==> config.mk <==
export PLATFORM = ihp-sg13g2
export DESIGN_NAME = om_range_buffer_flat
export DESIGN_NICKNAME = d
export VERILOG_FILES = /design/src/rtl/om_range_buffer_pkg.sv /design/src/rtl/om_range_buffer_if.sv /design/src/rtl/om_range_buffer_cmp.sv /design/src/rtl/om_range_buffer.sv /design/src/flat_wrapper.sv
export SDC_FILE = /design/constraint.sdc
export NUM_CORES = 2
export LEC_CHECK = 0
export ABC_CLOCK_PERIOD_IN_PS = 4350
export BUFFER_PORTS_ARGS = -buffer_cell sg13g2_buf_2
export CAP_MARGIN = 25
export CORE_MARGIN = 20
export CORE_UTILIZATION = 47
export CTS_BUF_LIST = sg13g2_buf_8
export CTS_CLUSTER_SIZE = 8
export DETAILED_ROUTE_END_ITERATION = 8
export GPL_TIMING_DRIVEN = 0
export SLEW_MARGIN = 30
export SYNTH_ARGS = -nofsm -noshare
export SYNTH_HDL_FRONTEND = slang
export SYNTH_SLANG_ARGS = --single-unit
==> constraint.sdc <==
create_clock -name clk_i -period 4.35 [get_ports clk_i]
set_clock_uncertainty 0.05 [all_clocks]
set_input_delay 0.2175 -clock clk_i [delete_from_list [all_inputs] [get_ports clk_i]]
set_output_delay 0.2175 -clock clk_i [all_outputs]
set_load 0.005 [all_outputs]
==> src/rtl/om_range_buffer_pkg.sv <==
// rtl/om_range_buffer_pkg.sv - shared range type, defaults and range test helper
package om_pkg;

    localparam int OM_DEPTH  = 8;
    localparam int OM_ADDR_W = 32;

    // Inclusive byte-address range [first, last]
    typedef struct packed {
        logic [OM_ADDR_W-1:0] first;
        logic [OM_ADDR_W-1:0] last;
    } om_range_t;

    // Unsigned, inclusive at both ends
    function automatic logic om_in_range(om_range_t r, logic [OM_ADDR_W-1:0] addr);
        return (addr >= r.first) && (addr <= r.last);
    endfunction

endpackage

==> src/rtl/om_range_buffer_if.sv <==
// rtl/om_range_buffer_if.sv - write/query/status bundle between tracker and range buffer
interface om_range_buffer_if #(
    parameter int DEPTH  = 8,
    parameter int ADDR_W = 32
);
    localparam int IDX_W = $clog2(DEPTH);

    logic              clear_i;
    logic              en_write_i;
    logic [ADDR_W-1:0] addr_first_i;
    logic [ADDR_W-1:0] addr_last_i;
    logic [ADDR_W-1:0] find_addr_i;
    logic              addr_in_range_o;
    logic [IDX_W-1:0]  hit_idx_o;
    logic [ADDR_W-1:0] read_o;
    logic [ADDR_W-1:0] read2_o;
    logic [IDX_W:0]    count_o;
    logic              full_o;
    logic              overwrite_o;

    modport master (
        output clear_i, en_write_i, addr_first_i, addr_last_i, find_addr_i,
        input  addr_in_range_o, hit_idx_o, read_o, read2_o, count_o, full_o, overwrite_o
    );

    modport slave (
        input  clear_i, en_write_i, addr_first_i, addr_last_i, find_addr_i,
        output addr_in_range_o, hit_idx_o, read_o, read2_o, count_o, full_o, overwrite_o
    );

endinterface

==> src/rtl/om_range_buffer_cmp.sv <==
// rtl/om_range_buffer_cmp.sv - per-slot range comparator
module om_range_cmp
    import om_pkg::*;
(
    input  logic                 valid,
    input  om_range_t            bounds,
    input  logic [OM_ADDR_W-1:0] addr,
    output logic                 hit
);

    assign hit = valid && om_in_range(bounds, addr);

endmodule

==> src/rtl/om_range_buffer.sv <==
// rtl/om_range_buffer.sv - circular buffer of overflow ranges with combinational lookup
module om_range_buffer
    import om_pkg::*;
#(
    parameter int DEPTH  = OM_DEPTH,
    parameter int ADDR_W = OM_ADDR_W
) (
    input  logic              clk_i,
    input  logic              rst_ni,
    om_range_buffer_if.slave  bus
);

    localparam int PTR_W = $clog2(DEPTH);
    localparam int CNT_W = PTR_W + 1;

    om_range_t         slot_q [DEPTH];
    logic [DEPTH-1:0]  valid_q;
    logic [PTR_W-1:0]  wr_ptr_q;
    logic [CNT_W-1:0]  count_q;
    logic              overwrite_q;
    logic [ADDR_W-1:0] read_q;
    logic [ADDR_W-1:0] read2_q;

    logic [PTR_W-1:0]     newest_idx;
    om_range_t            newest;
    om_range_t            wr_range;
    logic [OM_ADDR_W-1:0] query;
    logic                 full;
    logic                 wr_ok;
    logic                 merge;
    logic [DEPTH-1:0]     hit_vec;
    logic [PTR_W-1:0]     hit_idx;

    // Newest slot sits just behind the write pointer (power-of-two wrap)
    assign newest_idx     = wr_ptr_q - PTR_W'(1);
    assign newest         = slot_q[newest_idx];
    assign wr_range.first = OM_ADDR_W'(bus.addr_first_i);
    assign wr_range.last  = OM_ADDR_W'(bus.addr_last_i);
    assign query          = OM_ADDR_W'(bus.find_addr_i);
    assign full           = (count_q == CNT_W'(DEPTH));

    // Malformed ranges are dropped; merging never crosses the top of the address space
    assign wr_ok = bus.en_write_i && !bus.clear_i && (wr_range.first <= wr_range.last);
    assign merge = wr_ok && (count_q != '0) && (newest.last != '1)
                && (wr_range.first == newest.last + OM_ADDR_W'(1));

    // Slot storage, pointers, count and registered newest-entry view
    always_ff @(posedge clk_i or negedge rst_ni) begin
        if (!rst_ni) begin
            for (int i = 0; i < DEPTH; i++) slot_q[i] <= '0;
            valid_q     <= '0;
            wr_ptr_q    <= '0;
            count_q     <= '0;
            overwrite_q <= 1'b0;
            read_q      <= '0;
            read2_q     <= '0;
        end else if (bus.clear_i) begin
            for (int i = 0; i < DEPTH; i++) slot_q[i] <= '0;
            valid_q     <= '0;
            wr_ptr_q    <= '0;
            count_q     <= '0;
            overwrite_q <= 1'b0;
            read_q      <= '0;
            read2_q     <= '0;
        end else begin
            overwrite_q <= 1'b0;
            if (merge) begin
                slot_q[newest_idx].last <= wr_range.last;
                read2_q                 <= ADDR_W'(wr_range.last);
            end else if (wr_ok) begin
                slot_q[wr_ptr_q]  <= wr_range;
                valid_q[wr_ptr_q] <= 1'b1;
                wr_ptr_q          <= wr_ptr_q + PTR_W'(1);
                if (!full) count_q <= count_q + CNT_W'(1);
                overwrite_q       <= full;
                read_q            <= ADDR_W'(wr_range.first);
                read2_q           <= ADDR_W'(wr_range.last);
            end
        end
    end

    for (genvar g = 0; g < DEPTH; g++) begin : g_cmp
        om_range_cmp u_cmp (
            .valid  (valid_q[g]),
            .bounds (slot_q[g]),
            .addr   (query),
            .hit    (hit_vec[g])
        );
    end

    // Lowest matching slot wins
    always_comb begin
        hit_idx = '0;
        for (int i = DEPTH - 1; i >= 0; i--) begin
            if (hit_vec[i]) hit_idx = PTR_W'(i);
        end
    end

    assign bus.addr_in_range_o = |hit_vec;
    assign bus.hit_idx_o       = hit_idx;
    assign bus.read_o          = read_q;
    assign bus.read2_o         = read2_q;
    assign bus.count_o         = count_q;
    assign bus.full_o          = full;
    assign bus.overwrite_o     = overwrite_q;

endmodule

==> src/flat_wrapper.sv <==
// flat-port wrapper written by rule: the top's interface ports become plain ports
module om_range_buffer_flat import om_pkg::*;
#(
    parameter int DEPTH  = OM_DEPTH,
    parameter int ADDR_W = OM_ADDR_W
)
  (clk_i, rst_ni, bus_clear_i, bus_en_write_i, bus_addr_first_i, bus_addr_last_i, bus_find_addr_i, bus_addr_in_range_o, bus_hit_idx_o, bus_read_o, bus_read2_o, bus_count_o, bus_full_o, bus_overwrite_o);
  om_range_buffer_if #(.DEPTH(DEPTH), .ADDR_W(ADDR_W)) bus_i ();
  input  logic clk_i;
  input  logic rst_ni;
  input wire logic [$bits(bus_i.clear_i)-1:0] bus_clear_i;
  input wire logic [$bits(bus_i.en_write_i)-1:0] bus_en_write_i;
  input wire logic [$bits(bus_i.addr_first_i)-1:0] bus_addr_first_i;
  input wire logic [$bits(bus_i.addr_last_i)-1:0] bus_addr_last_i;
  input wire logic [$bits(bus_i.find_addr_i)-1:0] bus_find_addr_i;
  output wire logic [$bits(bus_i.addr_in_range_o)-1:0] bus_addr_in_range_o;
  output wire logic [$bits(bus_i.hit_idx_o)-1:0] bus_hit_idx_o;
  output wire logic [$bits(bus_i.read_o)-1:0] bus_read_o;
  output wire logic [$bits(bus_i.read2_o)-1:0] bus_read2_o;
  output wire logic [$bits(bus_i.count_o)-1:0] bus_count_o;
  output wire logic [$bits(bus_i.full_o)-1:0] bus_full_o;
  output wire logic [$bits(bus_i.overwrite_o)-1:0] bus_overwrite_o;
  assign bus_i.clear_i = bus_clear_i;
  assign bus_i.en_write_i = bus_en_write_i;
  assign bus_i.addr_first_i = bus_addr_first_i;
  assign bus_i.addr_last_i = bus_addr_last_i;
  assign bus_i.find_addr_i = bus_find_addr_i;
  assign bus_addr_in_range_o = bus_i.addr_in_range_o;
  assign bus_hit_idx_o = bus_i.hit_idx_o;
  assign bus_read_o = bus_i.read_o;
  assign bus_read2_o = bus_i.read2_o;
  assign bus_count_o = bus_i.count_o;
  assign bus_full_o = bus_i.full_o;
  assign bus_overwrite_o = bus_i.overwrite_o;
  om_range_buffer #(.DEPTH(DEPTH), .ADDR_W(ADDR_W)) u_core (.clk_i(clk_i), .rst_ni(rst_ni), .bus(bus_i));
endmodule
**Yosys cells after proc, flatten, opt, wreduce, memory -nomap -nowiden**

Index checks and enable logic that the tools add are counted.

- Bits of input ports: 100
- Flip-flop bits (word level): 592
- Output and inout bits: 74
- Word-level logic and storage cells: 129

- Reductions and logical operators: 31
- Bitwise gates (word level): 3
- Multiplexer cells: 41
- Add/sub/neg operators: 4
- Order comparisons: 23
- Eq/ne operators: 5

Operator list:

| cell | number |
|---|---|
| two-way mux 512 bit | 3 |
| bitwise mux 512 bit | 2 |
| demux 64 bit (select 3 bit) | 2 |
| <= comparator 32 bit | 9 |
| two-way mux 32 bit | 9 |
| greater-or-equal comparator 32 bit | 8 |
| binary-select mux 64 bit (select 3 bit) | 1 |
| two-way mux 64 bit | 1 |
| two-way mux 3 bit | 11 |
| adder 32 x 1 -> 32 bit, second input constant | 1 |
| == test 32 bit | 1 |
| inequality test 32 bit, second input constant | 1 |
| logical AND 1 bit | 24 |
| two-way mux 8 bit | 3 |
| two-way mux 4 bit | 4 |
| greater-or-equal comparator 4 bit, second input constant | 2 |
| < comparator 4 x 1 -> 1 bit, second input constant | 2 |
| inverter 3 -> 4 bit | 2 |
| OR 8 bit | 1 |
| OR reduction 8 bit | 1 |
| adder 4 x 1 -> 4 bit, second input constant | 1 |
| == test 4 bit, second input constant | 1 |
| < comparator 3 x 4 -> 1 bit, second input constant | 1 |
| two-way mux 1 bit | 4 |
| 11 further kinds | 12 |

**Logic depth before layout (Yosys ltp)**

- Depth in word-level cells: 11
- Depth in mapped cells: 25
- Mapped depth without buffers: 12

**Cells and area by module**

From an unflattened synthesis, not the netlist that was laid out.

- Cell total of the unflattened synthesis: 5239
- Area total of the unflattened synthesis: 75084.8 µm²

By module, submodules not included:

| module | seq. area each (µm²) | cells each | area an instance (µm²) | times used |
|---|---|---|---|---|
| om_range_buffer | 29001.4 | 3143 | 54851.5 | 1 |
| om_range_cmp | 0.0 | 262 | 2529.2 | 8 |

**Worst setup path after synthesis**

No wires, ideal clock.

- Path kind: register to register
- From: reg u_core.wr_ptr_q[0]
- To: reg u_core.slot_q[385] (netlist name)
- Path buffers: 12
- Cell stages (with the launch flop): 25
- Period minus slack after synthesis: 2673 ps
- Setup time: 129 ps
- Setup slack: 1677 ps
- Arrival: 2494 ps
- Data required time: 4171 ps
- Path through: dfrbpq_1 > buf_8 > or3_1 > buf_4 > and2_1 > buf_4 > buf_16 > buf_16 > buf_16 > a21o_1 > buf_4 > nor4_1 > and3_1 > xnor2_1 > nor3_1 > and4_1 > and4_1 > buf_8 > a21o_1 > buf_8 > buf_16 > buf_16 > buf_8 > nand3_1 > o21ai_1

- Longest elaborated chain between the ends: 10
- Elaborated cells on any way between the ends: 27
- Classes of those cells: add/sub: 2; order compare: 4; eq/ne: 2; mux: 12; bitwise: 2; reduce/logical: 5

RTL lines:

| item | RTL line | source |
|---|---|---|
| from (decl) | om_range_buffer.sv:18 | `logic [PTR_W-1:0] wr_ptr_q;` |
| from (signal assigned) | om_range_buffer.sv:73 | `wr_ptr_q <= wr_ptr_q + PTR_W'(1);` |
| subtractor 3 x 1 -> 3 bit | om_range_buffer.sv:35 | `assign newest_idx = wr_ptr_q - PTR_W'(1);` |
| inverter 3 -> 4 bit (not written as such) | om_range_buffer.sv:36, om_range_buffer.sv:68 |  |
| binary-select mux 64 bit (select 3 bit) | om_range_buffer.sv:36 | `assign newest = slot_q[newest_idx];` |
| two-way mux 32 bit (not written as such) (2 in a row) | om_range_buffer.sv:36 |  |
| adder 32 x 1 -> 32 bit / inequality test 32 bit (equally long branches) | om_range_buffer.sv:45, om_range_buffer.sv:44 |  |
| == test 32 bit / logical AND 1 bit (equally long branches) | om_range_buffer.sv:45, om_range_buffer.sv:44 |  |
| logical AND 1 bit | om_range_buffer.sv:45 | `&& (wr_range.first == newest.last + OM_ADDR_W'(1));` |
| two-way mux 512 bit | om_range_buffer.sv:67 | `if (merge) begin` |
| two-way mux 512 bit | om_range_buffer.sv:57 | `end else if (bus.clear_i) begin` |
| to (signal, indexed assignment) | om_range_buffer.sv:71 | `slot_q[wr_ptr_q] <= wr_range;` |
| to (decl) | om_range_buffer.sv:16 | `om_range_t slot_q [DEPTH];` |

Parallel ways exist; a longest one is shown, timed or not. The select of a mux whose other input is x is not followed.
A chain may end at the register's enable or synchronous reset.

**Worst setup path in the final report**

- From: reg u_core.wr_ptr_q[1]
- To: reg u_core.slot_q[282] (netlist name)

The elaborated chain is that of the path after synthesis.

==> run metrics <==
DP HPWL 313 mm; ANT nets after route 0; Syn Inst Count approximately 6600; synth top area cells dfrbpq_1 33%, o21ai_1 8.2%, buf_1 5.9%; Slew HR 0.655; ys flop type dfrbpq_1; WL Metal4 roughly 66 mm; final WL 367 mm; Final Wtd Congestion 0.646; Final Max Tran Viols 0; Initial Utilization 0.477; Layout area overhead 10.3%; core area about 0.18 mm^2; YS warnings 1; VDD IR-drop max 3040 uV; Tot Pwr about 13000 uW; Reg clk slew, reported paths 0.04 ns; Clk Latency, worst-skew pair 0.43 ns; final worst path period share 0.985; vias after detailed routing approximately 58000; initial drt markers 7154; fin crit period around 4.3 ns; clock sinks 592; Pre-antenna DRT Iters 5; max cap viols 0; # setup viols final 0; setup TNS 0 ns; Synth Register Bits 592; FF-to-FF End u_core.slot_q[282]; syn_area_per_cell 13.4 um^2; CP Capture Point u_core.slot_q[282]; die height 473 um; max-fanout violation count 1; Commonest cells post-synth 793 x o21ai_1, 723 x buf_1, 592 x dfrbpq_1, 560 x nand3_1, 556 x nand2_1; register area share after synthesis 0.329; cell accounting for the most synthesized area dfrbpq_1; RR Startpoint u_core.wr_ptr_q[1]; Syn Nets 6659; mapped cell area 0.0882 mm^2; Unique masters post-synth 35; Worst R2R Setup Slack 0.06 ns; number of remaining DRC errors 0; leak pwr 5.95 uW; vias per cell around 7.8; critical path peak fanout 8; wire per inst ~49 um; fmax 233 MHz; filler cell count 10800; placement row count 113; grt total ovfl 0; Reg2Reg Depth 27; Worst EP required approximately 4.6 ns; Synth top area share 0.329; maximum number of pins on one net before global-route repair 17; number of I/O port buffers just under 90; first-pass GRT wire length roughly 500 mm; RSZ-0062 raised after global routing no; CP Launch Type flip-flop; power per cell area 138 mW/mm^2; initial antenna violation count 7; clock buffer depth 3; root buf cell buf_8; worst hold margin 0.0690 ns; die width 473 um; most frequent cell after synthesis o21ai_1; wl on Metal2 138 mm; GRT Resource Usage Total 0.204; Worst Setup SP u_core.wr_ptr_q[1]; IO Count 174; critical path type reg -> reg; Die Area 0.224 mm^2; TAP cells 0; HP Class in -> reg; layout cell share with drive strength beyond 1 0.0856; Critical Path End Type flip-flop; status finished with violations; Nets between 7000 and 8000; CTS buffer count between 90 and 100; CTS tree done; DR WL Metal3 156 mm; H-tree depth 4; failing checks fanout limit; crit path DAT 4.51 ns; Worst-Margin Slew 0.864 ns; vias in the first global route just over 50000; final hold vios 0
==> metrics by stage <==
stage	instances	area [um^2]	util	worst slack [ns]
2_1_floorplan	6559	88200	-	1.68
3_3_place_gp	6648	89000	0.481	-4.48
3_5_place_dp	7342	94000	0.509	-1.66
4_1_cts	7479	97000	0.525	0.00216
5_1_grt	7493	97200	0.526	0.0106
6_report	7494	97200	0.526	0.0645
==> where the power goes <==
part	switching (uW)	internal (uW)
Sequential	47.7	7610
Combinational	1660	845
Clock	1590	1680
==> worst min path at each step <==
| stage | to | start | depth (start not counted) |
|---|---|---|---|
| 2_1_floorplan | u_core.valid_q[2] | u_core.valid_q[2] | 2 |
| 3_3_place_gp | u_core.bus.read_o[10] | u_core.bus.read_o[10] | 2 |
| 3_5_place_dp | u_core.bus.read_o[12] | u_core.bus.read_o[12] | 2 |
| 4_1_cts | u_core.slot_q[103] | bus_addr_first_i[7] | 3 |
| 5_1_grt | u_core.slot_q[124] | bus_addr_first_i[28] | 3 |
| 6_report | u_core.slot_q[103] | bus_addr_first_i[7] | 3 |
==> cell families after synthesis <==
group | after synthesis | synth area share
simple gates | 2425 | 0.239
compound gates | 1962 | 0.232
buf+inv | 1262 | 0.137
flops | 592 | 0.329
xor+xnor | 217 | 0.0357
mux | 101 | 0.0280
==> registers in the layout (all words and copies together) (netlist names) <==
signal,cells
u_core.bus.count_o,4
u_core.valid_q,8
u_core.slot_q,512
u_core.bus.read_o,32
u_core.wr_ptr_q,3
u_core.bus.read2_o,32
u_core.bus.overwrite_o,1
==> critical path, stage by stage (launching register included) <==
cell and delay (ns):
dfrbpq_1 0.17, buf_4 0.09, buf_8 0.08, buf_4 0.14
buf_8 0.11, buf_2 0.17, buf_4 0.17, buf_4 0.15
a221oi_1 0.15, a21oi_2 0.16, nand4_1 0.16, buf_4 0.15
nor3_2 0.12, buf_2 0.14, buf_2 0.15, nand3_1 0.11
xnor2_1 0.20, and4_1 0.22, and4_1 0.17, buf_8 0.11
buf_16 0.09, buf_2 0.21, buf_8 0.18, buf_4 0.15
buf_2 0.18, a21oi_1 0.12, a221oi_1 0.12, o21ai_1 0.08
==> layout make-up <==
cell class	instances	area, um^2	share of cell area
clock buffers	99	2340	0.0240
repair buffers	825	6560	0.0674
diodes	3	16.3	0.000168
plain buffers	1078	11000	0.114
multi-input cells	4705	47200	0.486
clock inverters	8	47.2	0.000485
flip-flops and latches	592	29000	0.298
inverters	184	1000	0.0103
==> per-layer routing <==
| metal | share of wire | up-vias | global-route usage |
|---|---|---|---|
| Metal1 | - | 25500 | - |
| Metal2 | 0.37 | 26800 | 0.421 |
| Metal3 | 0.42 | 5453 | 0.317 |
| Metal4 | 0.18 | 491 | 0.0863 |
| Metal5 | 0.022 | - | 0.0104 |
==> cells in the final DEF (no fill, tap or decap), drive strengths merged <==
master	count
nor2b	161
nand4	132
dlygate4sd3	24
mux4	32
or3	6
a21o	60
nand3	560
a221oi	329
a21oi	454
inv	192
nand2b	227
a22oi	326
buf	1978
nor4	88
dfrbpq	592
nand3b	15
or4	10
o21ai	793
mux2	69
or2	23
and4	17
xnor2	104
antennanp	3
and2	102
nor3	77
xor2	113
and3	29
nor2	421
nand2	557
==> what timing repair did <==
item | in CTS | in global routing
pin swaps | 4 | 7
endpoints found under the setup margin | 561 | 450
hold buffers | 23 | 1
gates cloned | 0 | 0
setup buffers | 7 | 6
hold endpoints to repair | 23 | 1
gates resized for setup | 43 | 40
(Power assumes the default switching activity.)
